## src/rtl/regfile_arb_pkg.sv

```systemverilog
// Shared widths, default queue depth and writeback port indices for the
// register-file write arbiter.
package regfile_arb_pkg;

  localparam int REG_AW        = 5;
  localparam int DATA_W        = 32;
  localparam int DEFAULT_DEPTH = 2;

  typedef enum logic {
    PORT_ALU  = 1'b0,
    PORT_LOAD = 1'b1
  } port_e;

  typedef struct packed {
    logic [REG_AW-1:0] rd;
    logic [DATA_W-1:0] data;
  } wb_entry_t;

endpackage

```

## src/rtl/wb_fifo.sv

```systemverilog
// Circular writeback queue; exposes per-slot valid/register so the
// arbiter can detect pending writes without popping.
module wb_fifo
  import regfile_arb_pkg::*;
#(
  parameter  int DEPTH = DEFAULT_DEPTH,
  localparam int CW    = $clog2(DEPTH + 1),
  localparam int PW    = (DEPTH > 1) ? $clog2(DEPTH) : 1
) (
  input  logic                          clk,
  input  logic                          reset,
  input  logic                          push,
  input  wb_entry_t                     push_entry,
  input  logic                          pop,
  output logic [CW-1:0]                 count,
  output wb_entry_t                     head,
  output logic [DEPTH-1:0]              ent_valid,
  output logic [DEPTH-1:0][REG_AW-1:0]  ent_reg
);

  wb_entry_t [DEPTH-1:0] mem_q, mem_d;
  logic [DEPTH-1:0]      valid_q, valid_d;
  logic [PW-1:0]         rd_ptr_q, rd_ptr_d;
  logic [PW-1:0]         wr_ptr_q, wr_ptr_d;
  logic [CW-1:0]         count_q, count_d;

  function automatic logic [PW-1:0] ptr_inc(input logic [PW-1:0] p);
    return (p == PW'(DEPTH - 1)) ? '0 : p + PW'(1);
  endfunction

  always_comb begin
    mem_d    = mem_q;
    valid_d  = valid_q;
    rd_ptr_d = rd_ptr_q;
    wr_ptr_d = wr_ptr_q;
    count_d  = count_q;

    // Clear the popped slot before filling so a push into the same slot wins.
    if (pop) begin
      valid_d[rd_ptr_q] = 1'b0;
      rd_ptr_d          = ptr_inc(rd_ptr_q);
    end
    if (push) begin
      mem_d[wr_ptr_q]   = push_entry;
      valid_d[wr_ptr_q] = 1'b1;
      wr_ptr_d          = ptr_inc(wr_ptr_q);
    end

    case ({push, pop})
      2'b10:   count_d = count_q + CW'(1);
      2'b01:   count_d = count_q - CW'(1);
      default: count_d = count_q;
    endcase
  end

  always_ff @(posedge clk or posedge reset) begin
    if (reset) begin
      mem_q    <= '0;
      valid_q  <= '0;
      rd_ptr_q <= '0;
      wr_ptr_q <= '0;
      count_q  <= '0;
    end else begin
      mem_q    <= mem_d;
      valid_q  <= valid_d;
      rd_ptr_q <= rd_ptr_d;
      wr_ptr_q <= wr_ptr_d;
      count_q  <= count_d;
    end
  end

  always_comb begin
    ent_reg = '0;
    for (int i = 0; i < DEPTH; i++) begin
      ent_reg[i] = mem_q[i].rd;
    end
  end

  assign count     = count_q;
  assign head      = mem_q[rd_ptr_q];
  assign ent_valid = valid_q;

endmodule

```

## src/rtl/regfile_write_arb.sv

```systemverilog
// Two-port register-file writeback arbiter: per-port queues, round-robin
// grant into a single registered write port, and pending-write hazard flags.
module regfile_write_arb
  import regfile_arb_pkg::*;
#(
  parameter int DEPTH = DEFAULT_DEPTH,
  parameter int NPORT = 2
) (
  input  logic              clk,
  input  logic              reset,
  input  logic              p0_valid,
  output logic              p0_ready,
  input  logic [REG_AW-1:0] p0_reg,
  input  logic [DATA_W-1:0] p0_data,
  input  logic              p1_valid,
  output logic              p1_ready,
  input  logic [REG_AW-1:0] p1_reg,
  input  logic [DATA_W-1:0] p1_data,
  output logic              RegWrite,
  output logic [REG_AW-1:0] Writeregister,
  output logic [DATA_W-1:0] Writedata,
  input  logic [REG_AW-1:0] readregister1,
  input  logic [REG_AW-1:0] readregister2,
  output logic              hazard1,
  output logic              hazard2,
  output logic              idle
);

  localparam int CW = $clog2(DEPTH + 1);

  wb_entry_t [NPORT-1:0]                   push_entry;
  wb_entry_t [NPORT-1:0]                   head;
  logic [NPORT-1:0]                        in_valid;
  logic [NPORT-1:0]                        ready;
  logic [NPORT-1:0]                        push;
  logic [NPORT-1:0]                        non_empty;
  logic [NPORT-1:0]                        grant;
  logic [NPORT-1:0][CW-1:0]                count;
  logic [NPORT-1:0][DEPTH-1:0]             ent_valid;
  logic [NPORT-1:0][DEPTH-1:0][REG_AW-1:0] ent_reg;

  port_e             rr_q, rr_d;
  logic              reg_write_q, reg_write_d;
  logic [REG_AW-1:0] wr_reg_q, wr_reg_d;
  logic [DATA_W-1:0] wr_data_q, wr_data_d;

  assign in_valid[PORT_ALU]   = p0_valid;
  assign in_valid[PORT_LOAD]  = p1_valid;
  assign push_entry[PORT_ALU]  = '{rd: p0_reg, data: p0_data};
  assign push_entry[PORT_LOAD] = '{rd: p1_reg, data: p1_data};
  assign p0_ready = ready[PORT_ALU];
  assign p1_ready = ready[PORT_LOAD];

  // Writes to $zero are handshaken normally but never enter a queue.
  for (genvar g = 0; g < NPORT; g++) begin : g_port
    assign ready[g]     = count[g] < CW'(DEPTH);
    assign push[g]      = in_valid[g] && ready[g] && (push_entry[g].rd != '0);
    assign non_empty[g] = count[g] != '0;

    wb_fifo #(.DEPTH(DEPTH)) u_fifo (
      .clk        (clk),
      .reset      (reset),
      .push       (push[g]),
      .push_entry (push_entry[g]),
      .pop        (grant[g]),
      .count      (count[g]),
      .head       (head[g]),
      .ent_valid  (ent_valid[g]),
      .ent_reg    (ent_reg[g])
    );
  end

  // The pointer only moves on contention, handing priority to the loser.
  always_comb begin
    grant = '0;
    rr_d  = rr_q;
    if (non_empty[PORT_ALU] && non_empty[PORT_LOAD]) begin
      grant[rr_q] = 1'b1;
      rr_d        = (rr_q == PORT_ALU) ? PORT_LOAD : PORT_ALU;
    end else begin
      grant = non_empty;
    end
  end

  always_comb begin
    reg_write_d = |grant;
    wr_reg_d    = wr_reg_q;
    wr_data_d   = wr_data_q;
    if (grant[PORT_ALU]) begin
      wr_reg_d  = head[PORT_ALU].rd;
      wr_data_d = head[PORT_ALU].data;
    end else if (grant[PORT_LOAD]) begin
      wr_reg_d  = head[PORT_LOAD].rd;
      wr_data_d = head[PORT_LOAD].data;
    end
  end

  always_ff @(posedge clk or posedge reset) begin
    if (reset) begin
      rr_q        <= PORT_ALU;
      reg_write_q <= 1'b0;
      wr_reg_q    <= '0;
      wr_data_q   <= '0;
    end else begin
      rr_q        <= rr_d;
      reg_write_q <= reg_write_d;
      wr_reg_q    <= wr_reg_d;
      wr_data_q   <= wr_data_d;
    end
  end

  // A register stays hazardous until its write has left the output stage.
  always_comb begin
    hazard1 = 1'b0;
    hazard2 = 1'b0;
    for (int p = 0; p < NPORT; p++) begin
      for (int i = 0; i < DEPTH; i++) begin
        if (ent_valid[p][i] && (ent_reg[p][i] == readregister1)) hazard1 = 1'b1;
        if (ent_valid[p][i] && (ent_reg[p][i] == readregister2)) hazard2 = 1'b1;
      end
    end
    if (reg_write_q && (wr_reg_q == readregister1)) hazard1 = 1'b1;
    if (reg_write_q && (wr_reg_q == readregister2)) hazard2 = 1'b1;
    if (readregister1 == '0) hazard1 = 1'b0;
    if (readregister2 == '0) hazard2 = 1'b0;
  end

  assign RegWrite      = reg_write_q;
  assign Writeregister = wr_reg_q;
  assign Writedata     = wr_data_q;
  assign idle          = !(|non_empty) && !reg_write_q;

endmodule

```

## config.mk

```make
export PLATFORM = asap7
export DESIGN_NAME = regfile_write_arb
export DESIGN_NICKNAME = d
export VERILOG_FILES = /design/src/rtl/regfile_arb_pkg.sv /design/src/rtl/wb_fifo.sv /design/src/rtl/regfile_write_arb.sv
export SDC_FILE = /design/constraint.sdc
export NUM_CORES = 1
export LEC_CHECK = 0
export BUFFER_PORTS_ARGS = -buffer_cell BUFx2_ASAP7_75t_R
export CORE_ASPECT_RATIO = 1.5
export CORE_MARGIN = 1
export CORE_UTILIZATION = 35
export CORNER = BC
export CTS_CLUSTER_SIZE = 12
export DETAILED_ROUTE_END_ITERATION = 7
export GPL_ROUTABILITY_DRIVEN = 0
export PLACE_DENSITY = 0.51
export SETUP_SLACK_MARGIN = 20.0
export SYNTH_ARGS = -nofsm -noshare
export SYNTH_HDL_FRONTEND = slang
export SYNTH_SLANG_ARGS = --single-unit
```

## constraint.sdc

```tcl
# times in ps, capacitances in fF
create_clock -name clk -period 390 [get_ports clk]
set_input_delay 0 -clock clk [delete_from_list [all_inputs] [get_ports clk]]
set_output_delay 0 -clock clk [all_outputs]
set_load 2 [all_outputs]
```

[Yosys cells after proc, flatten, opt, wreduce, memory -nomap -nowiden]
Index checks and enable logic that the tools add are counted.
Operators by class
  bitwise operators: 6
  magnitude comparators: 12
  $add $sub $neg: 8
  multiplexer cells: 48
  eq/ne operators: 14
  reduce and logical (&&, ||, !) cells: 34
Operators with widths (count)
  37-bit 2-to-1 mux: 6
  74-bit bitwise mux: 2
  37-bit demux with 1-bit select: 2
  32-bit 2-to-1 mux: 2
  5-bit equality test: 10
  1-bit 2-to-1 mux: 22
  1-bit logical AND: 21
  5-bit zero test: 2
  1-bit by 2-bit less-than comparator with 1-bit output (second input constant): 5
  2-bit 2-to-1 mux: 5
  5-bit 2-to-1 mux: 2
  2-bit nonzero test: 5
  5-bit nonzero test: 2
  2-bit one-hot mux with 2 select lines: 2
  1-bit demux with 1-bit select: 5
  1-bit greater-or-equal comparator (second input constant): 5
  1-bit adder (second input constant): 4
  2-bit by 1-bit adder with 2-bit output (second input constant): 2
  2-bit AND: 2
  2-bit by 1-bit equality test with 1-bit output (second input constant): 2
  2-bit equality test (second input constant): 2
  2-bit less-than comparator (second input constant): 2
  2-bit NOT: 2
  2-bit bitwise OR: 2
  other kinds (3): 6
Word-level totals
  input bits: 88
  output and inout port bits: 43
  flip-flop bits (word level): 199
  logic and storage cells: 142

[Depth between registers and ports, before layout]
Gate-level depths: netlist of the first run.
  depth in word-level cells: 9
  gate-level depth with buffers: 7
  mapped depth without buffers: 5

[Cells and area by module]
Synthesis of the first run repeated with hierarchy kept, for this count alone.
Unflattened totals
  cells, all modules: 1089
  area total of the unflattened synthesis: 157.260 um^2
Modules (own cells, without submodules)
  wb_fifo: instances 2, seq. area each 30.326 um^2, area an instance 58.976 um^2, cells each 407
  regfile_write_arb: instances 1, seq. area each 14.784 um^2, area an instance 39.308 um^2, cells each 275

[Worst setup path after synthesis of the first run]
No wires, ideal clock.
  kind: register to register
  from: reg g_port[0].u_fifo.count_q[1]
  to: reg wr_reg_q[4], in the netlist Writeregister[4]
  path slack: 189.2 ps
  clock period less this slack: 200.8 ps
  arrival time: 185.3 ps
  data required time: 374.6 ps
  setup time: 15.4 ps
  cell stages (with the launch flop): 8
  buffers on the path: 2
  cell sequence: DFFASRHQNx1 > NAND2x1 > AO21x2 > NOR2x1 > BUFx3 > BUFx3 > AO221x1 > OAI21x1
On the way
  cells in the longest elaborated chain, start to end: 4
  elaborated cells between the ends (all ways): 5
  those cells by class: 2 x mux; 3 x reduce/logical
RTL lines
  from (decl): RTL line wb_fifo.sv:25  | logic [CW-1:0] count_q, count_d;
  from (signal assigned): RTL line wb_fifo.sv:68  | count_q <= count_d;
  2-bit nonzero test *: RTL line regfile_write_arb.sv:58  | assign non_empty[g] = count[g] != '0;
  1-bit logical AND: RTL line regfile_write_arb.sv:77  | if (non_empty[PORT_ALU] && non_empty[PORT_LOAD]) begin
  2-bit 2-to-1 mux *: RTL line regfile_write_arb.sv:77
  5-bit 2-to-1 mux / 2-bit nonzero test (equally long branches)
  to (signal assigned): RTL line regfile_write_arb.sv:107  | wr_reg_q <= wr_reg_d;
  to (decl): RTL line regfile_write_arb.sv:44  | logic [REG_AW-1:0] wr_reg_q, wr_reg_d;
Mark *: on every way between the ends. The rest lies on a longest branch, timed or not.
A chain may end at the register's enable or synchronous reset.

[Final worst setup path of the first run]
  from: reg g_port[1].u_fifo.count_q[1]
  to: reg g_port[1].u_fifo.mem_q[50] (netlist bit)
On the way
  cells in the longest elaborated chain, start to end: 3
RTL lines
  from (decl): RTL line wb_fifo.sv:25
  from (signal assigned): RTL line wb_fifo.sv:68
  2-bit less-than comparator: RTL line regfile_write_arb.sv:56  | assign ready[g] = count[g] < CW'(DEPTH);
  1-bit logical AND (2 in a row): RTL line regfile_write_arb.sv:57  | assign push[g] = in_valid[g] && ready[g] && (push_entry[g].rd != '0);
  to (signal assigned): RTL line wb_fifo.sv:64  | mem_q <= mem_d;
  to (decl): RTL line wb_fifo.sv:21  | wb_entry_t [DEPTH-1:0] mem_q, mem_d;
Every way passes these cells.

==> results.md, run 1 <==
* Status: completed
* FP Rows at between 90 and 100
* Setup-failing EPs final at 0
* Setup bufs post-CTS at 0
* Sink Count at 199
* Grt total ovfl at 0
* Core Region at just over 400 um^2
* Simple-gate area share of the yosys netlist at approximately 14%
* Worst Setup Start Kind: register
* Clk Latency, worst-skew pair at 62 ps
* Final Critical Period at around 260 ps
* Root buffer cell: BUFx8
* Final hold slack at 0.877 ps
* Crit Path Category: register to register
* Area of the die at 505 um^2
* Crit path cell chain: AND3x2 -> NAND2x2 -> BUFx3 -> NAND2x1 -> OA21x2 -> BUFx2
* Maximum clock path buffer count at 2
* IO Port Bufs at between 100 and 150
* TritonRoute pass-1 iters at 3
* Post-DRT Antenna Nets at 0
* Max reg flops at 128
* Synthesized flop and latch total at between 150 and 200
* Crit path arrival time at roughly 310 ps
* Critical Path RT at 436 ps
* Adder-cell share of the synthesized area at 0%
* Sequential share of the synthesized area at roughly half
* Top Family by Delay on Critical Path: simple AND/OR/NAND/NOR gates
* Most frequent cells in the layout: BUFx2, DFFASRHQNx1, TIEHIx1, NAND2x1, OA21x2
* DRT iter0 DRCs at 159
* Clk slew on worst S/H paths at roughly 12 ps
* Worst Path Max Fanout at 39
* Via density at 6.12
* Gate Count Post-Synth at 915
* Die W at approximately 19 um
* Post-DR wirelength/cell at 2.04 um
* CTS-repair resized insts at 0
* TritonCTS clock tree: built
* Final Cycle Share at 67.0%
* Max cap viols at 0
* # DRC at 0
* Final hold violation count at 0
* RSZ-0062 raised after global routing: false
* Compound-Gate Fraction of Synth Area at 23.7%
* Hold Crit Class: input pin to async pin
* PD cells at 24000 mW/mm^2
* TritonCTS buffer count at 17
* DP HPWL at 2360 um
* Leak at 104 nW
* Slew headroom at roughly a third
* Main combinational cell family by area after synthesis: compound AO/OA/AOI/OAI gates
* Clock Skew at 5.24 ps
* Setup TNS at 0 ps
* Total Wirelength at approximately 3700 um
* Syn Area/Cell at 0.160 um^2
* Vias in the first global route at around 10000
* Final nets at 1712
* Fmax at 3.83 GHz
* IO Pins at 131
* Area Growth Syn to Fin at 39.1%
* Initial Util at 35.4%
* Vias at 11100
* Fillers at 2220
* Crit. End Element: register
* Syn. warnings at 1
* WP buf/inv at 2
* Slowest stage cell, crit path: DFFASRHQNx1
* Global Route Usage Sum at between 8 and 9%
* Peak VDD IR at 8120 uV
* H-tree levels at 4
* Slew Viols, Final at 0
* Slew @ Worst Pin at 211 ps
* Share of layout cells above drive strength 1 at about half
* Post-Syn Area at about 150 um^2
* Largest net degree at the start of global routing at 79
* Slowest cell delay on critical path at between 40 and 50 ps
* Post-synthesis xor/xnor area fraction at under 10%
* Ant. Diodes at 0
* Post-synth cell types at 31
* First-pass GRT wire length at 5560 um
* Die H at 27.0 um
* Most common cell after layout, fill and taps aside: BUFx2
==> worst paths after layout <==
check | start | end | depth (start not counted) | slack (ps)
min in group clk | p1_valid | g_port[1].u_fifo.wr_ptr_q$_DFFE_PP0P_ | 5 | 2
max reg2reg | g_port[1].u_fifo.count[1]$_DFFE_PP0P_ | g_port[1].u_fifo.mem_q[50]$_DFFE_PP0P_ | 6 | 129
max in group asynchronous | reset | g_port[0].u_fifo.mem_q[28]$_DFFE_PP0P_ | 6 | 296
min reg2reg | Writedata[4]$_DFFE_PP0P_ | Writedata[4]$_DFFE_PP0P_ | 1 | 38
min | reset | Writedata[14]$_DFFE_PP0P_ | 5 | 0.9
max | g_port[1].u_fifo.count[1]$_DFFE_PP0P_ | g_port[1].u_fifo.mem_q[50]$_DFFE_PP0P_ | 6 | 129
==> worst reg2reg max path, stage by stage (launching register included) <==
cell,delay (ps)
DFFASRHQNx1,49
AND3x2,37
NAND2x2,51
BUFx3,64
NAND2x1,17
OA21x2,17
BUFx2,12
==> through the flow <==
stage                     area (um^2)  utilization (%)  cells  setup slack [ps]  total power, mW
after floorplan                   155                -   1113               189             3.60
after global placement            165             39.9   1373               135             3.87
after detailed placement          165             39.9   1373               132             3.87
after CTS                         194             46.9   1687               130             4.84
after global routing              203             49.3   1821               122             5.07
final                             203             49.3   1821               129             4.89
==> area by class of cell <==
cell class	instances	area, um^2	area share (%)
repair buffers	562	41.4	20.4
clock inverters	12	2.33	1.15
tie cells	199	8.70	4.28
flip-flops and latches	199	75.4	37.1
clock buffers	20	5.83	2.87
well taps	184	5.37	2.64
inverters	51	2.29	1.12
multi-input cells	594	62.1	30.5
==> power breakdown <==
| part | switching (mW) | total [mW] | internal (mW) |
|---|---|---|---|
| Combinational | 1.05 | 2.38 | 1.34 |
| Sequential | 0.334 | 1.71 | 1.37 |
| Clock | 0.349 | 0.800 | 0.451 |
| Total | 1.73 | 4.89 | 3.16 |
==> kinds of logic (layout without fill, tap and decap cells) <==
kind of cell,count (synthesis),after routing
AO/OA/AOI/OAI,325,325
XOR/XNOR,46,46
other,1,199
flip-flops,199,199
buffers and inverters,121,645
AND/OR/NAND/NOR,223,223
==> cell usage after synthesis <==
cell type / n / area share [%]
BUFx3: 20 / 1.2
AO221x1: 37 / 3.7
NAND2x2: 4 / 0.40
XNOR2x2: 35 / 3.8
AND3x2: 2 / 0.14
INVx1: 50 / 1.5
TIEHIx1: 1 / 0.030
OR5x1: 4 / 0.32
AND2x2: 39 / 2.3
OA21x2: 151 / 11
OR3x1: 7 / 0.42
BUFx4f: 2 / 0.16
NAND2x1: 151 / 9.0
AO22x1: 4 / 0.36
AND3x1: 3 / 0.18
OA211x2: 1 / 0.080
AO21x2: 1 / 0.070
AOI21x1: 3 / 0.24
AND2x4: 1 / 0.10
DFFASRHQNx1: 199 / 52
OR4x1: 7 / 0.49
BUFx2: 35 / 1.7
AO32x1: 1 / 0.080
OA222x2: 4 / 0.48
AND4x1: 2 / 0.14
OAI21x1: 40 / 3.2
BUFx6f: 13 / 1.3
NOR2x1: 3 / 0.18
XOR2x2: 11 / 1.2
INVx2: 1 / 0.040
AO21x1: 83 / 5.0
==> routing by layer <==
layer	GRT usage (%)	vias up	wire, um
M2	18.8	6343	1360
M3	19.7	422	2060
M1	-	4313	-
M5	2.21	0	78
M6	0	0	0
M7	0	-	0
M4	2.21	69	206
==> repair_timing <==
action / CTS / global route
endpoints found under the hold margin: 228 / 142
hold buffers: 282 / 134
setup endpoints to repair: 0 / 0
No activity file was read; power rests on OpenSTA's default activity.
==> run 2: changes to the inputs <==
--- a/config.mk
+++ b/config.mk
@@ -13,7 +13,7 @@
 export CTS_CLUSTER_SIZE = 12
 export DETAILED_ROUTE_END_ITERATION = 7
 export GPL_ROUTABILITY_DRIVEN = 0
-export PLACE_DENSITY = 0.51
+export PLACE_DENSITY = 0.53
 export SETUP_SLACK_MARGIN = 20.0
 export SYNTH_ARGS = -nofsm -noshare
 export SYNTH_HDL_FRONTEND = slang
==> constraint.sdc (replaced) <==
# times in ps, capacitances in fF
create_clock -name clk -period 210 [get_ports clk]
set_input_delay 0 -clock clk [delete_from_list [all_inputs] [get_ports clk]]
set_output_delay 0 -clock clk [all_outputs]
set_load 2 [all_outputs]
==> results.md, run 2 (same netlist as run 1, synthesis figures left out) <==
* IO Port Bufs at 130
* FP Rows at 92
* Clk slew on worst S/H paths at around 13 ps
* Setup-failing EPs final at 2
* Status: complete, but fails checks
* Worst Path Max Fanout at 4
* First-pass GRT wire length at 5660 um
* Clk Latency, worst-skew pair at 64 ps
* Hold Crit Class: input pin to async pin
* Final Cycle Share at 108%
* Root buffer cell: BUFx8
* Core Region at 413 um^2
* Ant. Diodes at 0
* # DRC at 0
* Setup WS pre-CTS at about 12 ps
* Routed wl M3 at 2200 um
* Post-DRT Antenna Nets at 0
* DRT iter0 DRCs at 210
* H-tree levels at 4
* Via density at ~6.3
* Share of layout cells above drive strength 1 at 53.5%
* Sink Count at 199
* TritonRoute pass-1 iters at 5
* Crit. End Element: primary output
* Wire length on M4 at 238 um
* RSZ-0062 raised after global routing: true
* Largest net degree at the start of global routing at 60
* Slew Viols, Final at 0
* Max cap viols at 0
* PD cells at 45400 mW/mm^2
* Total Wirelength at about 4000 um
* Violated checks: setup timing
* Vias at 11700
* Final Critical Period at 226 ps
* Max reg flops at roughly 130
* FF-to-FF path depth at 8
* Worst Setup Start Kind: register
* TritonCTS buffer count at 17
* Post-DR wirelength/cell at 2.15 um
* Fmax at 4.42 GHz
* Util after Layout at 51.0%
* Worst Slack Setup Final at -16.4 ps
* Area Growth Syn to Fin at 44.0%
* Vias in the first global route at 10500
* Grt total ovfl at 0
* Leak at around 110 nW
* Critical Path RT at roughly 210 ps
* Initial Util at 35.4%
* Maximum clock path buffer count at 2
* Slew @ Worst Pin at 125 ps
* Most common cell after layout, fill and taps aside: BUFx2
* Peak VDD IR at ~19000 uV
* Most frequent cells in the layout: BUFx2, DFFASRHQNx1, TIEHIx1, OA21x2, NAND2x1
* M3 usage at 19.8%
* Die W at 18.7 um
* Slew headroom at 60.9%
* Global Route Usage Sum at 8.96%
* TritonCTS clock tree: built
* Clock Skew at 8.50 ps
* GR Util M2 at 19.5%
* Area of the die at 505 um^2
* Die H at about 27 um
* IO Pins at 131
* Global routing's busiest layer: M3
* DP HPWL at about 2400 um
* Crit Path Category: register to primary output
* Final nets at 1740
* Final hold violation count at 0
* WL M2 at between 1000 and 1500 um
* Crit path arrival time at between 200 and 250 ps
* GRT M4 Usage at 2.03%
## run 2: routing by layer
metal / share of wire (%) / vias to the layer above
M2: 36 / 6707
M4: 6.0 / 81
M1: - / 4368
M6: 0 / 0
M5: 2.2 / 0
M3: 55 / 556
M7: 0 / -
## run 2: power breakdown
group | switching [mW] | total, mW | internal (mW)
Sequential | 0.589 | 3.14 | 2.55
Combinational | 2.14 | 4.93 | 2.79
Clock | 0.624 | 1.48 | 0.856
Total | 3.35 | 9.55 | 6.20
## run 2: final timing paths
| check | start | slack (ps) | to |
|---|---|---|---|
| setup / recovery | g_port[0].u_fifo.ent_reg[5]$_DFFE_PP0P_ | -16 | hazard2 |
| hold / removal | reset | 0.4 | g_port[1].u_fifo.mem_q[5]$_DFFE_PP0P_ |
| setup reg to reg | g_port[0].u_fifo.count[1]$_DFFE_PP0P_ | 6 | Writedata[20]$_DFFE_PP0P_ |
| hold reg to reg | Writedata[0]$_DFFE_PP0P_ | 38 | Writedata[0]$_DFFE_PP0P_ |
| max in group asynchronous | reset | 157 | g_port[0].u_fifo.mem_q[41]$_DFFE_PP0P_ |
| min in group clk | p1_data[0] | 3 | g_port[1].u_fifo.mem_q[37]$_DFFE_PP0P_ |
## run 2: final cells by class
type                            instances  area, um^2
Fill cell                            2126         203
Sequential cell                       199        75.4
Multi-Input combinational cell        594        63.5
Timing Repair Buffer                  590        47.8
Tie cell                              199        8.70
Clock buffer                           21        6.02
Tap cell                              184        5.37
Inverter                               51        2.29
Clock inverter                         10        1.44
## run 2: worst max-delay path, cell delays in order (launching register included)
cell and delay [ps]:
DFFASRHQNx1 52, XNOR2x2 28, OR4x1 26, OR3x1 22, AND3x1 14, AOI21x1 8
BUFx3 14
## run 2: timing repair
item | 4_1_cts | 5_1_grt
resized for setup | 12 | 89
setup buffers | 30 | 13
pin swaps | 23 | 23
hold buffers | 293 | 71
endpoints found under the setup margin | 71 | 74
cloned | 1 | 15
endpoints found under the hold margin | 296 | 44
## run 2: through the flow
stage	total power, mW	hold slack [ps]	setup TNS, ps	cells	cell area [um^2]
detailed placement	7.27	14.8	0	1394	168
CTS	9.13	-45.3	-36.9	1749	200
global placement	7.26	15.1	0	1394	168
finish	9.55	0.427	-30.6	1848	211
floorplan	6.69	4.88	0	1113	155
global route	9.86	0.558	-47.9	1848	211
==> run 3: changes to the inputs <==
--- a/config.mk
+++ b/config.mk
@@ -13,7 +13,8 @@
 export CTS_CLUSTER_SIZE = 12
 export DETAILED_ROUTE_END_ITERATION = 7
 export GPL_ROUTABILITY_DRIVEN = 0
-export PLACE_DENSITY = 0.53
+export PLACE_DENSITY = 0.51
+export RECOVER_POWER = 100
 export SETUP_SLACK_MARGIN = 20.0
 export SYNTH_ARGS = -nofsm -noshare
 export SYNTH_HDL_FRONTEND = slang
==> constraint.sdc (replaced) <==
# times in ps, capacitances in fF
create_clock -name clk -period 290 [get_ports clk]
set_input_delay 0 -clock clk [delete_from_list [all_inputs] [get_ports clk]]
set_output_delay 0 -clock clk [all_outputs]
set_load 2 [all_outputs]
==> results.md, run 3 (same netlist as run 1, synthesis figures left out) <==
* Post-DRT Antenna Nets at 0
* Setup-failing EPs final at 0
* Clock Skew at around 6.0 ps
* Hold Crit Class: input pin to register
* PD cells at between 30000 and 40000 mW/mm^2
* Slew Viols, Final at 0
* Most frequent cells in the layout: BUFx2, DFFASRHQNx1, TIEHIx1, NAND2x1, OA21x2
* Final nets at 1725
* Worst Path Max Fanout at 18
* H-tree levels at 4
* TritonCTS buffer count at 17
* Ant. Diodes at 0
* Share of layout cells above drive strength 1 at 51.6%
* Slowest cell delay on critical path at 57 ps
* FF-to-FF path depth at 6
* Clk slew on worst S/H paths at between 10 and 15 ps
* First-pass GRT wire length at 5640 um
* Crit Path Category: register to register
* Most common cell after layout, fill and taps aside: BUFx2
* Setup bufs post-CTS at 0
* FP Rows at 92
* DP HPWL at 2490 um
* Area Growth Syn to Fin at 39.1%
* Fmax at around 4 GHz
* Setup WS pre-CTS at approximately 64 ps
* RSZ-0062 raised after global routing: false
* Worst R2R End: Writedata[31]$_DFFE_PP0P_
* WL M2 at roughly 1400 um
* Setup TNS at 0 ps
* IO Pins at roughly 130
* Final Critical Period at 254 ps
* Critical Path RT at 333 ps
* Crit. End Element: register
* Crit path cell chain: NAND2x1 -> AO21x1 -> NOR2x1 -> BUFx2 -> AO221x1 -> OAI21x1
* Core Region at 413 um^2
* Grt total ovfl at 0
* Die H at 27.0 um
* Global Route Usage Sum at under 10%
* Min-delay src: p0_data[1]
* Max reg flops at 128
* Largest net degree at the start of global routing at 52
* Final Cycle Share at 87.7%
* WP buf/inv at 1
* Maximum clock path buffer count at 2
* Wire length on M4 at 233 um
* R2R setup slack at 36 ps
* Top Family by Delay on Critical Path: compound AO/OA/AOI/OAI gates
* Hold EP: g_port[0].u_fifo.mem_q[38]$_DFFE_PP0P_
* Sink Count at 199
* Vias at 11500
* Peak VDD IR at approximately 12000 uV
* Crit path arrival time at 298 ps
* Slowest stage cell, crit path: DFFASRHQNx1
* # DRC at 0
* Leak at roughly 100 nW
* Final hold violation count at 0
* TritonRoute pass-1 iters at 4
* Via density at 6.26
* Status: completed
* DRT iter0 DRCs at about 180
* R2r startpoint: g_port[0].u_fifo.count[1]$_DFFE_PP0P_
* Max cap viols at 0
* Routed wl M3 at 2080 um
* Die W at 18.7 um
* IO Port Bufs at 130
* Worst Setup Start Kind: register
* Worst Slack Setup Final at 35.6 ps
* TritonCTS clock tree: built
* Hold Path Stages at 6
* Slew @ Worst Pin at between 150 and 200 ps
* Clk Latency, worst-skew pair at 63 ps
* Total Wirelength at 3810 um
* Finished Cell Area at 203 um^2
* Area of the die at 505 um^2
* Placed cell area at 166 um^2
* Final hold slack at 3.70 ps
* Vias in the first global route at about 10000
* Root buffer cell: BUFx8
* Post-DR wirelength/cell at a little over 2 um
* Slew headroom at 41.8%
* Util after Layout at between 40% and 50%
* Initial Util at 35.4%
[run 3: cell types whose count changed in the layout (fill, tap and decap cells not counted), moves of 3 or more]
cell     previous run  this run
AND3x1              2         5
AND3x4              3         0
BUFx12f             4         0
BUFx2             483       565
BUFx3              65         6
BUFx4f              3         0
BUFx6f             35         8
NAND2x1           135       153
NAND2x2            20         2
[run 3: per-layer routing]
layer | vias up | share of wire, % | track usage, %
M2 | 6533 | 37 | 19.6
M3 | 533 | 55 | 20.0
M6 | 0 | 0 | 0
M4 | 73 | 6.1 | 1.89
M1 | 4339 | - | -
M5 | 0 | 2.3 | 2.23
M7 | - | 0 | 0
[run 3: tightest hold or removal path: cells and delay by family]
kind	cells	cell delay (ps)
buffers and inverters	5	60
AOI/OAI and AO/OA	1	16
[run 3: how the worst max path moves through the flow]
stage | end | slack [ps] | cells past startpoint | start
floorplan | Writeregister[4]$_DFFE_PP0P_ | 89 | 7 | g_port[0].u_fifo.count[1]$_DFFE_PP0P_
global placement | Writedata[15]$_DFFE_PP0P_ | 68 | 6 | g_port[0].u_fifo.count[1]$_DFFE_PP0P_
detailed placement | Writedata[12]$_DFFE_PP0P_ | 64 | 6 | g_port[0].u_fifo.count[1]$_DFFE_PP0P_
CTS | hazard1 | 52 | 6 | g_port[0].u_fifo.ent_reg[9]$_DFFE_PP0P_
global route | Writedata[31]$_DFFE_PP0P_ | 25 | 6 | g_port[0].u_fifo.count[1]$_DFFE_PP0P_
finish | Writedata[31]$_DFFE_PP0P_ | 36 | 6 | g_port[0].u_fifo.count[1]$_DFFE_PP0P_
[run 3: timing repair]
action / in CTS / in global routing
endpoints found under the setup margin: 0 / 0
gates resized for setup: 0 / 0
hold buffers: 285 / 134
endpoints found under the hold margin: 321 / 61
[run 3: metrics by stage]
step                      total power [mW]  cells
after floorplan                       4.84   1113
after global routing                  6.82   1834
final                                 6.59   1834
after CTS                             6.52   1700
after global placement                5.25   1383
after detailed placement              5.25   1383
[run 3: layout make-up]
class                   count  area, um^2
repair buffers            575        42.6
flip-flops and latches    199        75.4
clock buffers              24        6.18
multi-input cells         594        61.9
well taps                 184        5.37
fillers                  2156         210
clock inverters             8       0.962
inverters                  51        2.23
tie cells                 199        8.70
[run 3: report_power, final]
part           switching, mW  leakage [nW]  internal [mW]
Clock                  0.438          6.66          0.615
Combinational           1.42          73.6           1.81
Sequential             0.456          24.6           1.85
Total                   2.32           105           4.28
